==> config.mk <==
export PLATFORM = ihp-sg13g2
export DESIGN_NAME = fifo_stream_reader
export DESIGN_NICKNAME = d
export VERILOG_FILES = /design/src/rtl/fifo_stream_pkg.sv /design/src/rtl/fifo_stream_skid.sv /design/src/rtl/fifo_stream_reader.sv
export SDC_FILE = /design/constraint.sdc
export NUM_CORES = 1
export LEC_CHECK = 0
export BUFFER_PORTS_ARGS = -buffer_cell sg13g2_buf_1
export CORE_MARGIN = 24
export CORE_UTILIZATION = 54
export CTS_CLUSTER_SIZE = 6
export DETAILED_ROUTE_END_ITERATION = 8
export PLACE_DENSITY_LB_ADDON = 0.05
export SETUP_SLACK_MARGIN = 0.1
export SYNTH_ARGS = -nofsm -noshare
export SYNTH_HDL_FRONTEND = slang
export SYNTH_SLANG_ARGS = --single-unit
export TNS_END_PERCENT = 30
==> constraint.sdc <==
create_clock -name clk -period 1.8 [get_ports clk]
set_input_delay 0.36 -clock clk [delete_from_list [all_inputs] [get_ports clk]]
set_output_delay 0.36 -clock clk [all_outputs]
set_load 0.02 [all_outputs]
==> src/rtl/fifo_stream_pkg.sv <==
// fifo_stream_pkg: shared state type and output buffer sizing for fifo_stream_reader
package fifo_stream_pkg;
  typedef enum logic [1:0] {IDLE, RUN, FLUSH, DONE} state_t;
  localparam int BUF_DEPTH = 2;
  localparam int CNT_W = $clog2(BUF_DEPTH + 1);
endpackage

==> src/rtl/fifo_stream_skid.sv <==
// fifo_stream_skid: 2-entry output buffer; upstream must never push into a full buffer
module fifo_stream_skid
  import fifo_stream_pkg::*;
#(
  parameter int DW = 8
) (
  input  logic             clk,
  input  logic             rst,
  input  logic             in_valid,
  input  logic [DW-1:0]    in_data,
  output logic             valid,
  input  logic             ready,
  output logic [DW-1:0]    data,
  output logic [CNT_W-1:0] count
);
  logic [DW-1:0]    b0, b1;
  logic             pop;
  logic [CNT_W-1:0] slot;
  assign valid = count != '0;
  assign data  = b0;
  assign pop   = valid && ready;
  // slot the incoming word lands in, after this cycle's pop has shifted the head
  assign slot  = count - CNT_W'(pop);
  always_ff @(posedge clk or posedge rst)
    if (rst) begin
      b0    <= '0;
      b1    <= '0;
      count <= '0;
    end else begin
      if (pop && count == CNT_W'(BUF_DEPTH)) b0 <= b1;
      if (in_valid && slot == CNT_W'(0)) b0 <= in_data;
      if (in_valid && slot == CNT_W'(1)) b1 <= in_data;
      count <= count + CNT_W'(in_valid) - CNT_W'(pop);
    end
endmodule

==> src/rtl/fifo_stream_reader.sv <==
// fifo_stream_reader: reads len words from a FIFO and emits them as a valid/ready stream
// Optional transfer counter output xfer_cnt enabled by FIFO_STREAM_READER_STAT_EN.
module fifo_stream_reader
  import fifo_stream_pkg::*;
#(
  parameter int DW = 8,
  parameter int LW = 16
) (
  input  logic          clk,
  input  logic          rst,
  input  logic          start,
  input  logic [LW-1:0] len,
  output logic          busy,
  output logic          done,
  output logic          fifo_read,
  input  logic          fifo_empty,
  input  logic [DW-1:0] fifo_dout,
  output logic [DW-1:0] m_data,
  output logic          m_valid,
  input  logic          m_ready,
  output logic          m_last
`ifdef FIFO_STREAM_READER_STAT_EN
  ,
  output logic [31:0]   xfer_cnt
`endif
);
  state_t           state;
  logic [LW-1:0]    rem, len_q, sent;
  logic             inflight, pop;
  logic [CNT_W-1:0] count;
  logic [CNT_W:0]   occ_after;
  assign pop       = m_valid && m_ready;
  // words held or in flight once this cycle's transfer has left
  assign occ_after = (CNT_W+1)'(count) + (CNT_W+1)'(inflight) - (CNT_W+1)'(pop);
  assign fifo_read = state == RUN && !fifo_empty && rem != '0 && occ_after < (CNT_W+1)'(BUF_DEPTH);
  assign busy      = state == RUN || state == FLUSH;
  assign done      = state == DONE;
  assign m_last    = m_valid && sent == len_q - LW'(1);
  fifo_stream_skid #(.DW(DW)) u_skid (
    .clk      (clk),
    .rst      (rst),
    .in_valid (inflight),
    .in_data  (fifo_dout),
    .valid    (m_valid),
    .ready    (m_ready),
    .data     (m_data),
    .count    (count)
  );
  always_ff @(posedge clk or posedge rst)
    if (rst) begin
      state    <= IDLE;
      rem      <= '0;
      len_q    <= '0;
      sent     <= '0;
      inflight <= 1'b0;
    end else begin
      inflight <= fifo_read;
      if (pop) sent <= sent + LW'(1);
      case (state)
        IDLE: if (start) begin
          len_q <= len;
          rem   <= len;
          sent  <= '0;
          state <= len != '0 ? RUN : DONE;
        end
        RUN: if (fifo_read) begin
          rem <= rem - LW'(1);
          if (rem == LW'(1)) state <= FLUSH;
        end
        FLUSH: if (!inflight && occ_after == '0) state <= DONE;
        DONE: state <= IDLE;
        default: state <= IDLE;
      endcase
    end
`ifdef FIFO_STREAM_READER_STAT_EN
  always_ff @(posedge clk or posedge rst)
    if (rst) xfer_cnt <= '0;
    else if (pop) xfer_cnt <= xfer_cnt + 32'd1;
`endif
endmodule

==> ihp-sg13g2_excerpts/config.mk <==
# From ihp-sg13g2/config.mk (excerpt)
# A value set with ?= is a default, which the design's own settings replace.
export DONT_USE_CELLS += \
sg13g2_lgcp_1 \
sg13g2_sighold \
sg13g2_slgcp_1 \
sg13g2_dfrbp_2
export CORE_MARGIN ?= 17.5
export PLACE_DENSITY ?= 0.65
export MIN_ROUTING_LAYER    ?= Metal2
export MAX_ROUTING_LAYER    ?= Metal5
==> ihp-sg13g2_excerpts/tech.lef <==
# From ihp-sg13g2/lef/sg13g2_tech.lef (excerpt)
LAYER Metal2
  TYPE ROUTING ;
  DIRECTION VERTICAL ;
  PITCH 0.48 ;
  WIDTH 0.20 ;
END Metal2
LAYER Metal3
  TYPE ROUTING ;
  DIRECTION HORIZONTAL ;
  PITCH 0.42 ;
  WIDTH 0.20 ;
END Metal3
LAYER Metal4
  TYPE ROUTING ;
  DIRECTION VERTICAL ;
  PITCH 0.48 ;
  WIDTH 0.20 ;
END Metal4
LAYER Metal5
  TYPE ROUTING ;
  DIRECTION HORIZONTAL ;
  PITCH 0.42 ;
  WIDTH 0.20 ;
END Metal5
# From ihp-sg13g2/lef/sg13g2_stdcell.lef (excerpt)
SITE CoreSite
  CLASS CORE ;
  SIZE 0.48 BY 3.78 ;
END CoreSite
==> ihp-sg13g2_excerpts/setRC.tcl <==
# From ihp-sg13g2/setRC.tcl (excerpt)
# kohm/um and pF/um, for estimates until the routed wires are extracted.
set_layer_rc -layer Metal2 -resistance 2.53519E-03 -capacitance 1.69121E-04
set_layer_rc -layer Metal3 -resistance 1.54329E-03 -capacitance 1.82832E-04
set_layer_rc -layer Metal4 -resistance 6.31424E-04 -capacitance 1.66454E-04
set_layer_rc -layer Metal5 -resistance 6.84051E-04 -capacitance 8.57431E-05
set_wire_rc -signal -resistance 2.07259E-03 -capacitance 1.73072E-04
set_wire_rc -clock -resistance 2.48603E-03 -capacitance 1.44812E-04
==> ihp-sg13g2_excerpts/cells.lib <==
/* An excerpt, not the whole library; the values are those that the flow read. It holds, for a
   selection of cell families, the type with the most total area after synthesis of the first run.
   Some cells of the worst setup path after layout of the first run are included. Some of that
   path's arcs have their delay table, with only the index points near the path's slews and loads.
   Where several tables fit an arc's edges, the slowest sets its delay; tables that set no delay on
   this path are left out. Everything else is left out. */
/* ihp-sg13g2/lib/sg13g2_stdcell_typ_1p20V_25C.lib */
library (sg13g2_stdcell_typ_1p20V_25C) {
  delay_model : table_lookup;
  capacitive_load_unit (1,pf);
  leakage_power_unit : "1pW";
  time_unit : "1ns";
  voltage_unit : "1V";
  input_threshold_pct_fall : 50;
  input_threshold_pct_rise : 50;
  nom_temperature : 25;
  nom_voltage : 1.2;
  output_threshold_pct_fall : 50;
  output_threshold_pct_rise : 50;
  slew_lower_threshold_pct_fall : 20;
  slew_lower_threshold_pct_rise : 20;
  slew_upper_threshold_pct_fall : 80;
  slew_upper_threshold_pct_rise : 80;
  operating_conditions (sg13g2_stdcell_typ_1p20V_25C) {
    process : 1;
    temperature : 25;
    voltage : 1.2;
  }
  lu_table_template (TIMING_DELAY_7x7ds1) {
    variable_1 : input_net_transition;
    variable_2 : total_output_net_capacitance;
  }
  cell (sg13g2_buf_2) {
    area : 9.072;
    pin (X) {
      direction : "output";
      function : "A";
      max_capacitance : 0.6;
      timing () {
        related_pin : "A";
        timing_sense : positive_unate;
        timing_type : combinational;
        cell_rise (TIMING_DELAY_7x7ds1) {
          index_1 ("0.0186, 0.0966, 0.174");
          index_2 ("0.001, 0.0468");
          values ( \
            "0.0560683, 0.126202", \
            "0.0935084, 0.164723", \
            "0.117733, 0.190429" \
          );
        }
      }
    }
    pin (A) {
      direction : "input";
      capacitance : 0.00261926;
      rise_capacitance : 0.002663;
      fall_capacitance : 0.00257552;
    }
  }
  cell (sg13g2_buf_4) {
    area : 14.5152;
    pin (X) {
      direction : "output";
      function : "A";
      max_capacitance : 1.2;
      timing () {
        related_pin : "A";
        timing_sense : positive_unate;
        timing_type : combinational;
        cell_fall (TIMING_DELAY_7x7ds1) {
          index_1 ("0.0966, 0.174");
          index_2 ("0.001, 0.0936, 0.156");
          values ( \
            "0.0998451, 0.165055, 0.200625", \
            "0.124525, 0.191821, 0.227359" \
          );
        }
      }
    }
    pin (A) {
      direction : "input";
      capacitance : 0.00370215;
      rise_capacitance : 0.0038592;
      fall_capacitance : 0.00354511;
    }
  }
  cell (sg13g2_dfrbpq_1) {
    area : 48.9888;
    cell_leakage_power : 510.516;
    pin (Q) {
      direction : "output";
      function : "IQ";
      max_capacitance : 0.3;
    }
    pin (CLK) {
      direction : "input";
      capacitance : 0.00276968;
      rise_capacitance : 0.00296935;
      fall_capacitance : 0.00253673;
    }
    pin (D) {
      direction : "input";
      capacitance : 0.00141962;
      rise_capacitance : 0.00140953;
      fall_capacitance : 0.00142972;
    }
    pin (RESET_B) {
      direction : "input";
      capacitance : 0.00508666;
      rise_capacitance : 0.00509659;
      fall_capacitance : 0.00507838;
    }
    ff (IQ,IQN) {
      clear : "RESET_B'";
      clocked_on : "CLK";
      next_state : "D";
    }
  }
  cell (sg13g2_dfrbpq_2) {
    area : 50.8032;
    pin (Q) {
      direction : "output";
      function : "IQ";
      max_capacitance : 0.6;
      timing () {
        related_pin : "CLK";
        timing_sense : non_unate;
        timing_type : rising_edge;
        cell_fall (TIMING_DELAY_7x7ds1) {
          index_1 ("0.0186, 0.0966, 0.174");
          index_2 ("0.001, 0.0468");
          values ( \
            "0.166796, 0.229169", \
            "0.204373, 0.266674", \
            "0.229688, 0.291984" \
          );
        }
      }
    }
    pin (CLK) {
      direction : "input";
      capacitance : 0.00277906;
      rise_capacitance : 0.00297907;
      fall_capacitance : 0.00254571;
    }
    pin (D) {
      direction : "input";
      capacitance : 0.00142328;
      rise_capacitance : 0.00141333;
      fall_capacitance : 0.00143324;
    }
    pin (RESET_B) {
      direction : "input";
      capacitance : 0.00513072;
      rise_capacitance : 0.00514108;
      fall_capacitance : 0.00512209;
    }
    ff (IQ,IQN) {
      clear : "RESET_B'";
      clocked_on : "CLK";
      next_state : "D";
    }
  }
  cell (sg13g2_mux2_1) {
    area : 18.144;
    cell_leakage_power : 246.339;
    pin (X) {
      direction : "output";
      function : "(!S*A0)+(S*A1)";
      max_capacitance : 0.3;
      timing () {
        related_pin : "S";
        timing_sense : positive_unate;
        timing_type : combinational;
        when : "(!A0 * A1)";
        cell_rise (TIMING_DELAY_7x7ds1) {
          index_1 ("0.0966, 0.174");
          index_2 ("0.001, 0.0234");
          values ( \
            "0.113414, 0.183284", \
            "0.136715, 0.207691" \
          );
        }
      }
    }
    pin (A0) {
      direction : "input";
      capacitance : 0.00278055;
      rise_capacitance : 0.00282301;
      fall_capacitance : 0.00273808;
    }
    pin (A1) {
      direction : "input";
      capacitance : 0.00288461;
      rise_capacitance : 0.0029269;
      fall_capacitance : 0.00284232;
    }
    pin (S) {
      direction : "input";
      capacitance : 0.00505031;
      rise_capacitance : 0.00509659;
      fall_capacitance : 0.00500403;
    }
  }
  cell (sg13g2_nand3b_1) {
    area : 12.7008;
    pin (Y) {
      direction : "output";
      function : "!(!A_N*B*C)";
      max_capacitance : 0.3;
      timing () {
        related_pin : "B";
        timing_sense : negative_unate;
        timing_type : combinational;
        cell_fall (TIMING_DELAY_7x7ds1) {
          index_1 ("0.0186, 0.0966");
          index_2 ("0.001, 0.0234, 0.039");
          values ( \
            "0.0562315, 0.19242, 0.285745", \
            "0.0810279, 0.225939, 0.319727" \
          );
        }
      }
    }
    pin (A_N) {
      direction : "input";
      capacitance : 0.00222256;
      rise_capacitance : 0.00225252;
      fall_capacitance : 0.00219259;
    }
    pin (B) {
      direction : "input";
      capacitance : 0.00297309;
      rise_capacitance : 0.00307879;
      fall_capacitance : 0.00286738;
    }
    pin (C) {
      direction : "input";
      capacitance : 0.00298984;
      rise_capacitance : 0.00311115;
      fall_capacitance : 0.00286853;
    }
  }
  cell (sg13g2_nor2_1) {
    area : 7.2576;
    cell_leakage_power : 82.9235;
    pin (Y) {
      direction : "output";
      function : "!(A+B)";
      max_capacitance : 0.3;
    }
    pin (A) {
      direction : "input";
      capacitance : 0.00304068;
      rise_capacitance : 0.00301218;
      fall_capacitance : 0.00306918;
    }
    pin (B) {
      direction : "input";
      capacitance : 0.00291906;
      rise_capacitance : 0.00299277;
      fall_capacitance : 0.00284534;
    }
  }
  cell (sg13g2_nor3_2) {
    area : 16.3296;
    pin (Y) {
      direction : "output";
      function : "!(A+B+C)";
      max_capacitance : 0.6;
      timing () {
        related_pin : "B";
        timing_sense : negative_unate;
        timing_type : combinational;
        cell_rise (TIMING_DELAY_7x7ds1) {
          index_1 ("0.0186, 0.0966, 0.174");
          index_2 ("0.001, 0.0468");
          values ( \
            "0.0646975, 0.269395", \
            "0.0892436, 0.298488", \
            "0.103805, 0.324675" \
          );
        }
      }
    }
    pin (A) {
      direction : "input";
      capacitance : 0.00575969;
      rise_capacitance : 0.00569391;
      fall_capacitance : 0.00582547;
    }
    pin (B) {
      direction : "input";
      capacitance : 0.0057518;
      rise_capacitance : 0.00575015;
      fall_capacitance : 0.00575344;
    }
    pin (C) {
      direction : "input";
      capacitance : 0.00557185;
      rise_capacitance : 0.00574315;
      fall_capacitance : 0.00540054;
    }
  }
  cell (sg13g2_nor4_2) {
    area : 21.7728;
    pin (Y) {
      direction : "output";
      function : "!(A+B+C+D)";
      max_capacitance : 0.6;
      timing () {
        related_pin : "C";
        timing_sense : negative_unate;
        timing_type : combinational;
        cell_rise (TIMING_DELAY_7x7ds1) {
          index_1 ("0.0186, 0.0966");
          index_2 ("0.001, 0.0468");
          values ( \
            "0.0914896, 0.366506", \
            "0.115165, 0.392629" \
          );
        }
      }
    }
    pin (A) {
      direction : "input";
      capacitance : 0.00575888;
      rise_capacitance : 0.00569235;
      fall_capacitance : 0.0058254;
    }
    pin (B) {
      direction : "input";
      capacitance : 0.00571716;
      rise_capacitance : 0.00569981;
      fall_capacitance : 0.0057345;
    }
    pin (C) {
      direction : "input";
      capacitance : 0.00567206;
      rise_capacitance : 0.00570015;
      fall_capacitance : 0.00564397;
    }
    pin (D) {
      direction : "input";
      capacitance : 0.00553397;
      rise_capacitance : 0.00571868;
      fall_capacitance : 0.00534926;
    }
  }
  cell (sg13g2_o21ai_1) {
    area : 9.072;
    cell_leakage_power : 126.64;
    pin (Y) {
      direction : "output";
      function : "!((A1+A2)*B1)";
      max_capacitance : 0.3;
    }
    pin (A1) {
      direction : "input";
      capacitance : 0.00337155;
      rise_capacitance : 0.00346418;
      fall_capacitance : 0.00327892;
    }
    pin (A2) {
      direction : "input";
      capacitance : 0.0033406;
      rise_capacitance : 0.00352754;
      fall_capacitance : 0.00315366;
    }
    pin (B1) {
      direction : "input";
      capacitance : 0.00320963;
      rise_capacitance : 0.00329962;
      fall_capacitance : 0.00311964;
    }
  }
}
# Word-level counts from Yosys, hierarchy flattened
# Index checks and enable logic that the tools add are counted.
totals:
  ff_bits: 69
  latch_bits: 0
  ramBits: 0
  romBits: 0
  input_bits: 29
  out_inout_bits: 13
  wordCells: 65
  mem_count: 0
classes:
  n_addsub: 8
  mul: 0
  div: 0
  magnitude_cmp: 1
  n_eq_ne: 11
  shift: 0
  mux: 14
  n_bitwise: 0
  n_reduce_logical: 23
ops:
  columns: ["operator", "n"]
  rows:
  - ["$mux W16", 5]
  - ["$pmux W16 S2", 1]
  - ["$reduce_bool A16 Y1", 2]
  - ["$sub A16 B1 Y16 const B", 2]
  - ["$add A16 B1 Y16 const B", 1]
  - ["$eq A16 B1 Y1 const B", 1]
  - ["$eq A16 B16 Y1", 1]
  - ["$mux W8", 2]
  - ["$mux W2", 5]
  - ["$logic_and A1 B1 Y1", 9]
  - ["$pmux W2 S4", 1]
  - ["$eq A2 B2 Y1 const B", 3]
  - ["$reduce_bool A2 Y1", 3]
  - ["$eq A2 B1 Y1 const B", 2]
  - ["$logic_not A2 Y1", 2]
  - ["$ne A2 B1 Y1 const B", 2]
  - ["$ne A2 B2 Y1 const B", 2]
  - ["$reduce_and A4 Y1", 1]
  - ["$sub A2 B1 Y2", 2]
  - ["$add A2 B1 Y3", 1]
  - ["$logic_not A3 Y1", 1]
  - ["$lt A3 B2 Y1 const B", 1]
  - ["$reduce_and A3 Y1", 1]
  - ["$sub A3 B1 Y3", 1]
  - ["other kinds (4)", 5]

# Logic depth before layout (Yosys ltp)
# Gate-level depths: netlist of the first run.
logic_depth:
  depth_word: 7
  depth_mapped: 9
  ltp_nobuf: 7

# Cells and area by module
# A second synthesis of the first run with hierarchy kept.
unflattened:
  hier_cells: 439
  area_unflattened_um2: 7280.7
modules_own_cells:
  columns: ["module", "n_inst", "cells_each", "area_each_um2", "seq_area_each_um2"]
  rows:
  - ["fifo_stream_reader", 1, 343, 5566.1, 2498.4]
  - ["fifo_stream_skid", 1, 96, 1714.6, 881.8]

# Worst setup path before layout of the first run
# No wires, ideal clock.
synth_path:
  kind: "flip-flop to output port"
  startpoint: "register len_q[2]"
  endpoint: "output m_last"
  arrival_ns: 1.217
  required_ns: 1.440
  path_slack_ns: 0.223
  stages_incl_launch_ff: 9
  path_buffers: 2
  path_cell_list: "dfrbpq_1 -> buf_8 -> nor4_2 -> nand3_1 -> buf_4 -> nor4_2 -> mux2_1 -> nand3b_1 -> nor4_2"
synth_between:
  elab_chain_cells: 3
synth_rtl:
  columns: ["item", "line", "rtl"]
  rows:
  - ["start: declaration", "fifo_stream_reader.sv:28", "logic [LW-1:0] rem, len_q, sent;"]
  - ["start signal: assignment", "fifo_stream_reader.sv:61", "len_q <= len;"]
  - ["$sub A16 B1 Y16", "fifo_stream_reader.sv:38", "assign m_last = m_valid && sent == len_q - LW'(1);"]
  - ["$eq A16 B16 Y1", "fifo_stream_reader.sv:38", null]
  - ["$logic_and A1 B1 Y1", "fifo_stream_reader.sv:38", null]
  - ["end: declaration", "fifo_stream_reader.sv:21", "output logic m_last"]
# No other way between the ends.

# Final worst setup path of the first run
layout_path:
  startpoint: "register len_q[4]"
  endpoint: "output m_last"
# Same word-level chain as after synthesis.

# The excerpt's cells in the synthesized netlist of the first run
synth_cells_by_type:
  columns: ["cell", "n", "area_um2"]
  rows:
  - ["dfrbpq_1", 69, 3380.2]
  - ["mux2_1", 21, 381.0]
  - ["nor2_1", 46, 333.8]
  - ["o21ai_1", 30, 272.2]
  - ["nor4_2", 6, 130.6]
  - ["nand3b_1", 10, 127.0]
  - ["buf_4", 4, 58.1]
  - ["buf_2", 6, 54.4]
  - ["nor3_2", 2, 32.7]
  - ["types not in the excerpt (24)", 241, 2396.4]
  - ["all cells", 435, 7166.5]

# Slew, load and delay along the final worst setup path of the first run
# With extracted wires. A load is pins plus wire; the timer also models wire resistance, so a delay can differ from the table's value at that load.
layout_launch:
  kind: "flip-flop to output port"
  launch_clock_arrival_ns: 0.3322
layout_arcs:
  columns: ["cell", "arc", "edges", "input_wire_delay_ns", "input_transition_ns", "fanout", "output_load_pF", "cell_delay_ns"]
  rows:
  - ["dfrbpq_2", "CLK to Q", "rise to fall", 0.0000, 0.0343, 6, 0.0263, 0.2087]
  - ["nor3_2", "B to Y", "fall to rise", 0.0001, 0.0527, 4, 0.0164, 0.1449]
  - ["nand3_1", "B to Y", "rise to fall", 0.0002, 0.1361, 1, 0.0084, 0.1383]
  - ["buf_4", "A to X", "fall to fall", 0.0001, 0.1079, 3, 0.0149, 0.1132]
  - ["nor4_2", "C to Y", "fall to rise", 0.0002, 0.0289, 1, 0.0075, 0.1336]
  - ["mux2_1", "S to X", "rise to rise", 0.0001, 0.1248, 1, 0.0047, 0.1334]
  - ["nand3b_1", "B to Y", "rise to fall", 0.0000, 0.0396, 1, 0.0062, 0.0948]
  - ["nor4_2", "C to Y", "fall to rise", 0.0000, 0.0767, 1, 0.0043, 0.1290]
  - ["buf_2", "A to X", "rise to rise", 0.0000, 0.1190, 1, 0.0228, 0.1344]
layout_capture:
  arrival_ns: 1.5638
  required_ns: 1.4400
  path_slack_ns: -0.1238

==> flow_summary.yaml, run 1 <==
run_status:
  status: "finished with violations"
  violations: "fanout limit, setup timing"
yosys:
  synth_seq_area_share_pct: 47.17
  synth_ff_type: "dfrbpq_1"
  syn_avg_cell_area_um2: 16.48
  synthTopCellsByArea: "dfrbpq_1 (47%), mux2_1 (5.3%), nor2_1 (4.7%)"
  ys_ff_latch: 69
  synth_common_cells: "dfrbpq_1 (69), nor2_1 (46), nand2_1 (35)"
  yosysMostFrequentCell: "dfrbpq_1"
  synth_top_cell_area_share_pct: 47.17
  yosysUniqueCellTypes: 33
  syn_area_um2: 7167
  yosys_warnings: 1
  yosys.area.top_type: "dfrbpq_1"
  synthCells: 435
  syn_nets: 464
cells_and_area:
  fin_nets: 551
  num-fill-cells: 650
  area_delta_synth_final_pct: 13.47
  diodes: 0
  drive_above_1_share_pct: 9.981
  fin_area_um2: 8132
timing:
  period_share_pct: 106.9
  finalCriticalPeriod_ns: 1.924
  slew_headroom_pct: 86.91
  finalSetupViolations: 1
  slew_violations: 0
  max_freq_mhz: 519.8
  grt_setup_unrepaired: "yes"
  drv_fanout: 1
  holdWs_ns: 0.2256
  hold_viol_final: 0
  clock_skew_ns: 0.007323
  setup_tns_ns: -0.1238
  worst_pin_slew_ns: 0.3283
  setup_ws_ns: -0.1238
cts:
  clock_sinks: 69
  cts_root_buf: "buf_4"
  cts_buffer_depth: 2
  htree_levels: 4
  cts_hold_buffers: 0
  cts_tree: "done"
  clk_pin_slew_worst_paths_ns: 0.03
  cts_buffers: 17
  insertion_delay_ns: 0.33
setup_path:
  crit_path_max_fanout: 6
  crit_path_end_kind: "output pin"
  cp_top_family: "simple AND/OR/NAND/NOR gates"
  worst-path-buf-inv: 2
  start_kind: "register"
  cp.arrival_ns: 1.56
  required_ns: 1.44
  cp_cell_sequence: "nor3_2 -> nand3_1 -> buf_4 -> nor4_2 -> mux2_1 -> nand3b_1 -> nor4_2 -> buf_2"
  path_class: "reg2out"
  crit_slowest_cell: "dfrbpq_2"
  critical-path-max-stage-delay_ns: 0.21
  critPathMostFrequentCell: "nor4_2"
die:
  die-area_um2: 26640
  core_um2: 12630
  num_tap_cells: 0
  fp-row-count: 29
  io_pins: 42
  die_w_um: 163.2
  dieHeight_um: 163.2
  initial_core_util_pct: 56.75
route:
  dr.pass1.iters: 4
  drc: 0
  avgRoutedWirePerCell_um: 25.15
  wl_metal4_um: 451
  drt_wl_total_mm: 13.35
  via_per_inst: 6.241
  detail-route-antenna-nets: 0
  metal3_length_mm: 5.752
  drt_first_iter_violations: 242
  dr_total_vias: 3314
  wl_metal2_mm: 7.148
min_path:
  hold_class: "in2reg"
placed_design:
  dp_hpwl_mm: 10.51
  postPlaceCellArea_um2: 7539
  place_congestion: 0.5218
  portBuffers: 41
power_and_ir_drop:
  peakVddDrop_mv: 8.359
  power.density_nw_per_um2: 707.9
  p_leak_nw: 323.8
run:
  cap_violations: 0
global_routing:
  grt_first_pass_wirelength_mm: 21.46
  antenna_found_initial: 0
  gr-total-overflow: 0
  grt_pass1_vias: 3404
  grt.total_usage_pct: 7.070
  grt_max_degree: 17
-- worst paths after layout --
path / startpoint / to / slack (ns) / cells past startpoint
setup / recovery: len_q[4] / m_last / -0.12 / 8
hold / removal: fifo_dout[4] / u_skid.b1[4] / 0.23 / 2
setup reg to reg: u_skid.count[1] / sent[15] / 0.28 / 6
hold reg to reg: u_skid.data[3] / u_skid.data[3] / 0.28 / 2
max in group asynchronous: rst / sent[6] / 1.07 / 4
min in group asynchronous: rst / inflight / 0.30 / 2
-- area by class of cell --
cell class | count | area, µm² | share of cell area [%]
Clock buffer | 17 | 391.9 | 4.819
Clock inverter | 11 | 59.88 | 0.7363
Inverter | 14 | 83.46 | 1.026
Multi-Input combinational cell | 326 | 3466 | 42.61
Sequential cell | 69 | 3400 | 41.81
Timing Repair Buffer | 94 | 731.2 | 8.992
-- timing repair --
action,CTS,global route
pin swaps,9,8
setup buffers,5,5
gates cloned,0,0
gates resized for setup,14,6
endpoints found under the setup margin,2,2
-- flip-flops by register name, summed over array words and instances (netlist names) --
signal,flops
len_q,16
rem,16
sent,16
u_skid.b1,8
u_skid.data,8
state,2
u_skid.count,2
inflight,1
-- cells by family (layout without fill, tap and decap cells) --
| kind of cell | Yosys count | count (layout) | share of synthesized area, % |
|---|---|---|---|
| muxes | 22 | 22 | 5.595 |
| and+or+nand+nor | 205 | 205 | 26.81 |
| buffers and inverters | 40 | 136 | 4.734 |
| xor gates and xnor gates | 32 | 32 | 6.481 |
| DFF | 69 | 69 | 47.17 |
| AOI/OAI and AO/OA | 67 | 67 | 9.210 |
-- stage by stage --
step | cells | power, W | setup WS (ns) | util [%]
6_report | 531 | 0.005757 | -0.1238 | 64.40
5_1_grt | 531 | 0.006078 | -0.2470 | 64.40
4_1_cts | 526 | 0.005760 | -0.1130 | 63.89
3_5_place_dp | 493 | 0.004580 | 0.1291 | 59.70
3_3_place_gp | 493 | 0.004510 | 0.1497 | 59.70
2_1_floorplan | 435 | 0.004249 | 0.2231 | -
-- layout by cell type (no fill, tap or decap), types with 12 or more instances in the layout --
cell type and n:
o21ai_1 30, buf_8 17, mux2_1 21, buf_1 84, nand2_1 34, dfrbpq_1 58, xor2_1 16, inv_1 23
nand3_1 21, xnor2_1 16, nand4_1 12, nor2b_1 14, nor2_1 46, a21oi_1 19
-- power breakdown --
group | total, W | switching [W] | internal [W]
Sequential | 0.00323 | 0.000353 | 0.00288
Clock | 0.00112 | 0.000436 | 0.000687
Combinational | 0.00140 | 0.000723 | 0.000680
-- worst register-to-register path: stages, from the launching register on --
cell	delay, ns
dfrbpq_1	0.25
or2_1	0.18
nand4_1	0.29
nor4_2	0.31
nand4_1	0.19
xor2_1	0.13
nor2_1	0.05
-- per-layer routing --
layer,global-route usage (%),share of wire (%),up-vias
Metal1,-,-,1751
Metal2,18.10,54,1470
Metal3,10.93,43,93
Metal4,0.05136,3.4,0
Metal5,0,0,-
No activity file was read; power rests on OpenSTA's default activity.
==> run 2, diff against run 1 <==
--- a/config.mk
+++ b/config.mk
@@ -6,8 +6,10 @@
 export NUM_CORES = 1
 export LEC_CHECK = 0
 export BUFFER_PORTS_ARGS = -buffer_cell sg13g2_buf_1
+export CELL_PAD_IN_SITES_DETAIL_PLACEMENT = 1
+export CELL_PAD_IN_SITES_GLOBAL_PLACEMENT = 1
 export CORE_MARGIN = 24
-export CORE_UTILIZATION = 54
+export CORE_UTILIZATION = 43
 export CTS_CLUSTER_SIZE = 6
 export DETAILED_ROUTE_END_ITERATION = 8
 export PLACE_DENSITY_LB_ADDON = 0.05
==> run 2 against run 1 <==
Net effect:
- the run still ends with fanout limit, setup timing unresolved
- flip-flop and latch count unchanged
- highest routed layer unchanged
- combinational power about the same
- power increased by 0.44%
- clock power about the same
- critical path depth unchanged
- clock skew decreased by 0.0028 ns
- setup slack improved by 0.047 ns
- first-iteration DRC count decreased by 33%
- critical path type unchanged
==> flow_summary.yaml, run 2 (synthesis results as in run 1) <==
run_status:
  status: "finished with violations"
  violations: "fanout limit, setup timing"
cts:
  htree_levels: 4
  cts_buffers: 17
  cts_root_buf: "buf_4"
  clock_sinks: 69
  clk_pin_slew_worst_paths_ns: 0.03
  insertion_delay_ns: 0.33
  cts_buffer_depth: 2
  cts_hold_buffers: 0
  cts_tree: "done"
route:
  detail-route-antenna-nets: 0
  drt_wl_total_mm: 14.86
  wl_metal4_um: 131
  drt_first_iter_violations: 162
  via_per_inst: 6.373
  avgRoutedWirePerCell_um: 28.41
  dr_total_vias: 3333
  wl_metal2_mm: 7.832
  dr.pass1.iters: 4
  drc: 0
  metal3_length_mm: 6.895
power_and_ir_drop:
  p_int_w: 0.004234
  p_comb_share_pct: 24.3
  seq_power_share_pct: 55.8
  p_leak_nw: 494.2
  p_sw_share_pct: 26.77
  peakVddDrop_mv: 41.43
  p_sw_w: 0.001548
  p_clk_share_pct: 19.8
  power.density_nw_per_um2: 715.2
setup_path:
  start_kind: "register"
  required_ns: 1.44
  crit_path_max_fanout: 4
  path_class: "reg2out"
  cp.arrival_ns: 1.52
  crit_path_end_kind: "output pin"
placed_design:
  portBuffers: 41
  place_congestion: 0.5143
  dp_hpwl_mm: 11.40
  pre_cts_slack_ns: 0.09429
  postPlaceCellArea_um2: 7501
timing:
  grt_setup_unrepaired: "yes"
  clock_skew_ns: 0.004503
  finalSetupViolations: 1
  hold_viol_final: 0
  setup_ws_ns: -0.07705
  period_share_pct: 104.3
  finalCriticalPeriod_ns: 1.877
  worst_pin_slew_ns: 0.4109
  slew_violations: 0
  max_freq_mhz: 532.8
  drv_fanout: 1
  slew_headroom_pct: 83.61
cells_and_area:
  fin_area_um2: 8085
  register_area_um2: 3389
  finish.utilization_pct: 50.38
  fin_nets: 543
  drive_above_1_share_pct: 9.751
  diodes: 0
  area_delta_synth_final_pct: 12.81
  layout_common_cells: "buf_1 (76), dfrbpq_1 (64), nor2_1 (45)"
  layout_commonest_cell: "buf_1"
  num-fill-cells: 1077
  reg_top3: "len_q (16), rem (16), sent (16)"
  multi_input_comb_area_um2: 3485
global_routing:
  antenna_found_initial: 0
  grt_max_degree: 17
  grt_first_pass_wirelength_mm: 23.94
  gr-total-overflow: 0
  grt.total_usage_pct: 6.691
  grt_pass1_vias: 3638
die:
  io_pins: 42
  die_w_um: 177.1
  core_um2: 16050
  fp-row-count: 33
  dieHeight_um: 177.1
  initial_core_util_pct: 44.66
  die-area_um2: 31360
  num_tap_cells: 0
min_path:
  hold_class: "in2reg"
run:
  cap_violations: 0
[run 2: worst max-delay path, cell delays in order (launching register included)]
cell and delay [ns]:
dfrbpq_2 0.20, buf_1 0.08, xnor2_1 0.13, nor2_1 0.10, a22oi_1 0.08, o21ai_1 0.11, nand4_1 0.20, nor4_2 0.15
buf_2 0.13
[run 2: cell type report]
class | count | share of cell area [%]
clock buffer | 17 | 4.847
clock inverter | 11 | 0.7406
inverter | 14 | 0.9874
multi-input combinational | 326 | 43.11
sequential | 69 | 41.92
timing repair buffer | 86 | 8.393
[run 2: metal layers]
layer,global-route usage (%),vias to the layer above,share of wire [%]
Metal5,0,-,0
Metal4,0.1012,0,0.88
Metal3,10.95,18,46
Metal2,16.30,1578,53
Metal1,-,1737,-
[run 2: power groups by stage]
| stage | clock [W] | combinational, W | sequential [W] |
|---|---|---|---|
| 6_report | 0.00115 | 0.00141 | 0.00323 |
| 5_1_grt | 0.00124 | 0.00159 | 0.00329 |
| 4_1_cts | 0.00117 | 0.00139 | 0.00322 |
| 3_5_place_dp | 0 | 0.00135 | 0.00324 |
| 3_3_place_gp | 0 | 0.00132 | 0.00323 |
| 2_1_floorplan | 0 | 0.00110 | 0.00315 |
[run 2: final timing paths]
path,cells past startpoint,end,startpoint,slack (ns)
max,8,m_last,len_q[3],-0.08
min,2,u_skid.b1[3],fifo_dout[3],0.23
max reg2reg,6,rem[7],state[0],0.33
min reg2reg,2,u_skid.data[5],u_skid.data[5],0.28
max in group asynchronous,4,len_q[0],rst,0.98
min in group asynchronous,2,u_skid.data[0],rst,0.28
[run 2: repair_timing]
action / in CTS / in global routing
setup endpoints to repair: 2 / 4
gates resized for setup: 6 / 10
setup buffers: 5 / 3
pin swaps: 5 / 4
[run 2: per-stage QoR]
stage / cells / total power, W / TNS (ns) / hold WS [ns]
floorplan: 435 / 0.004249 / 0 / 0.2813
global placement: 487 / 0.004545 / 0 / 0.2694
detailed placement: 487 / 0.004595 / 0 / 0.2749
CTS: 520 / 0.005775 / -0.08355 / 0.2127
global route: 523 / 0.006130 / -0.2134 / 0.2077
finish: 523 / 0.005782 / -0.07705 / 0.2333
==> run 3, diff against run 2 <==
==> constraint.sdc (replaced) <==
create_clock -name clk -period 1.8 [get_ports clk]
set_input_delay 0.36 -clock clk [delete_from_list [all_inputs] [get_ports clk]]
set_output_delay 0.36 -clock clk [all_outputs]
set_load 0.05 [all_outputs]
==> run 3 against run 2 <==
Net effect:
- the run still ends with fanout limit, setup timing unresolved
- clock power hardly changed
- power is 1.7% higher
- combinational power is 6% higher
- critical endpoint unchanged
- maximum frequency is 0.84% lower
==> flow_summary.yaml, run 3 (synthesis results as in run 1) <==
timing:
  hold_viol_final: 0
  period_share_pct: 105.2
  grt_setup_unrepaired: "yes"
  worst_pin_slew_ns: 0.3650
  finalSetupViolations: 1
  setup_ws_ns: -0.09291
  holdWs_ns: 0.2278
  clock_skew_ns: 0.006549
  slew_violations: 0
  max_freq_mhz: 528.3
  setup_tns_ns: -0.09291
  drv_fanout: 1
  slew_headroom_pct: 85.44
  finalCriticalPeriod_ns: 1.893
placed_design:
  portBuffers: 41
  dp_hpwl_mm: 11.41
  pre_cts_slack_ns: 0.07912
  place_congestion: 0.5146
setup_path:
  reg2reg_from: "u_skid.count[1]"
  critical-path-max-stage-delay_ns: 0.19
  cp_top_family: "simple AND/OR/NAND/NOR gates"
  worst-path-buf-inv: 3
  required_ns: 1.44
  worstRegToRegCells: 6
  reg2reg_to: "sent[15]"
  path_class: "reg2out"
  start_kind: "register"
  cp.arrival_ns: 1.53
  cp_cell_sequence: "nor4_2 -> buf_2 -> buf_2 -> and3_1 -> o21ai_1 -> a22oi_1 -> nor2_2 -> nor4_2 -> buf_8"
  crit_slowest_cell: "dfrbpq_2"
  r2r_slack_ns: 0.30
  crit_path_end_kind: "output pin"
  crit_path_max_fanout: 4
cts:
  cts_root_buf: "buf_4"
  cts_buffers: 17
  clk_pin_slew_worst_paths_ns: 0.03
  clock_sinks: 69
  cts_buffer_depth: 2
  htree_levels: 4
  cts_tree: "done"
  cts_hold_buffers: 0
  insertion_delay_ns: 0.34
power_and_ir_drop:
  p_leak_nw: 493.3
  power.density_nw_per_um2: 727.8
  power_w: 0.005879
  peakVddDrop_mv: 5.898
cells_and_area:
  layout_common_cells: "buf_1 (74), dfrbpq_1 (61), nor2_1 (45)"
  reg_top3: "len_q (16), rem (16), sent (16)"
  finish.utilization_pct: 50.34
  area_delta_synth_final_pct: 12.71
  layout_commonest_cell: "buf_1"
  diodes: 0
  drive_above_1_share_pct: 9.789
  fin_nets: 541
route:
  dr_total_vias: 3320
  wl_metal2_mm: 7.469
  dr.pass1.iters: 4
  drt_wl_total_mm: 14.65
  metal3_length_mm: 7.027
  drc: 0
  wl_metal4_um: 154
  detail-route-antenna-nets: 0
  avgRoutedWirePerCell_um: 28.12
  via_per_inst: 6.372
  drt_first_iter_violations: 118
die:
  num_tap_cells: 0
  dieHeight_um: 177.1
  io_pins: 42
  initial_core_util_pct: 44.66
  die-area_um2: 31360
  die_w_um: 177.1
  fp-row-count: 33
  core_um2: 16050
global_routing:
  grt_max_degree: 17
  gr-total-overflow: 0
  grt.total_usage_pct: 6.653
  grt_first_pass_wirelength_mm: 23.73
  grt_pass1_vias: 3694
  antenna_found_initial: 0
min_path:
  whs_path_depth: 2
  min_to: "u_skid.b1[0]"
  hp-start: "fifo_dout[0]"
  hold_class: "in2reg"
run_status:
  violations: "fanout limit, setup timing"
  status: "finished with violations"
run:
  cap_violations: 0
run 3: what timing repair did:
action	in CTS	in global routing
setup buffers	7	0
endpoints found under the setup margin	2	3
resized for setup	10	5
cloned	0	0
pin swaps	8	5
run 3: power breakdown:
| part | switching [W] | internal (W) | total [W] |
|---|---|---|---|
| Clock | 0.000465 | 0.000688 | 0.00115 |
| Sequential | 0.000353 | 0.00287 | 0.00322 |
| Combinational | 0.000827 | 0.000674 | 0.00150 |
run 3: layout make-up:
cell class	count	area (µm²)
clock buffers	17	391.9
inverters	14	83.46
flip-flops and latches	69	3395
repair buffers	84	673.1
multi-input cells	326	3475
fillers	1090	7969
clock inverters	11	59.88
run 3: per-stage QoR:
step                cell area, µm²  instances
global placement              7519        486
detailed placement            7519        486
global route                  8078        521
finish                        8078        521
floorplan                     7169        435
CTS                           8063        521
run 3: per-layer routing:
metal   vias up  share of wire (%)  GRT usage (%)
Metal5        -                  0              0
Metal4        0                1.1         0.1734
Metal3       23                 48          11.36
Metal2     1571                 51          15.52
Metal1     1726                  -              -
run 3: worst max path at each step:
stage | startpoint | end | slack [ns] | depth (start not counted)
after floorplan | len_q[2] | m_last | 0.04 | 8
after global placement | len_q[2] | m_last | 0.13 | 7
after detailed placement | m_ready | sent[15] | 0.08 | 7
after CTS | len_q[0] | m_last | -0.14 | 8
after global routing | len_q[0] | m_last | -0.22 | 9
final | len_q[0] | m_last | -0.09 | 9
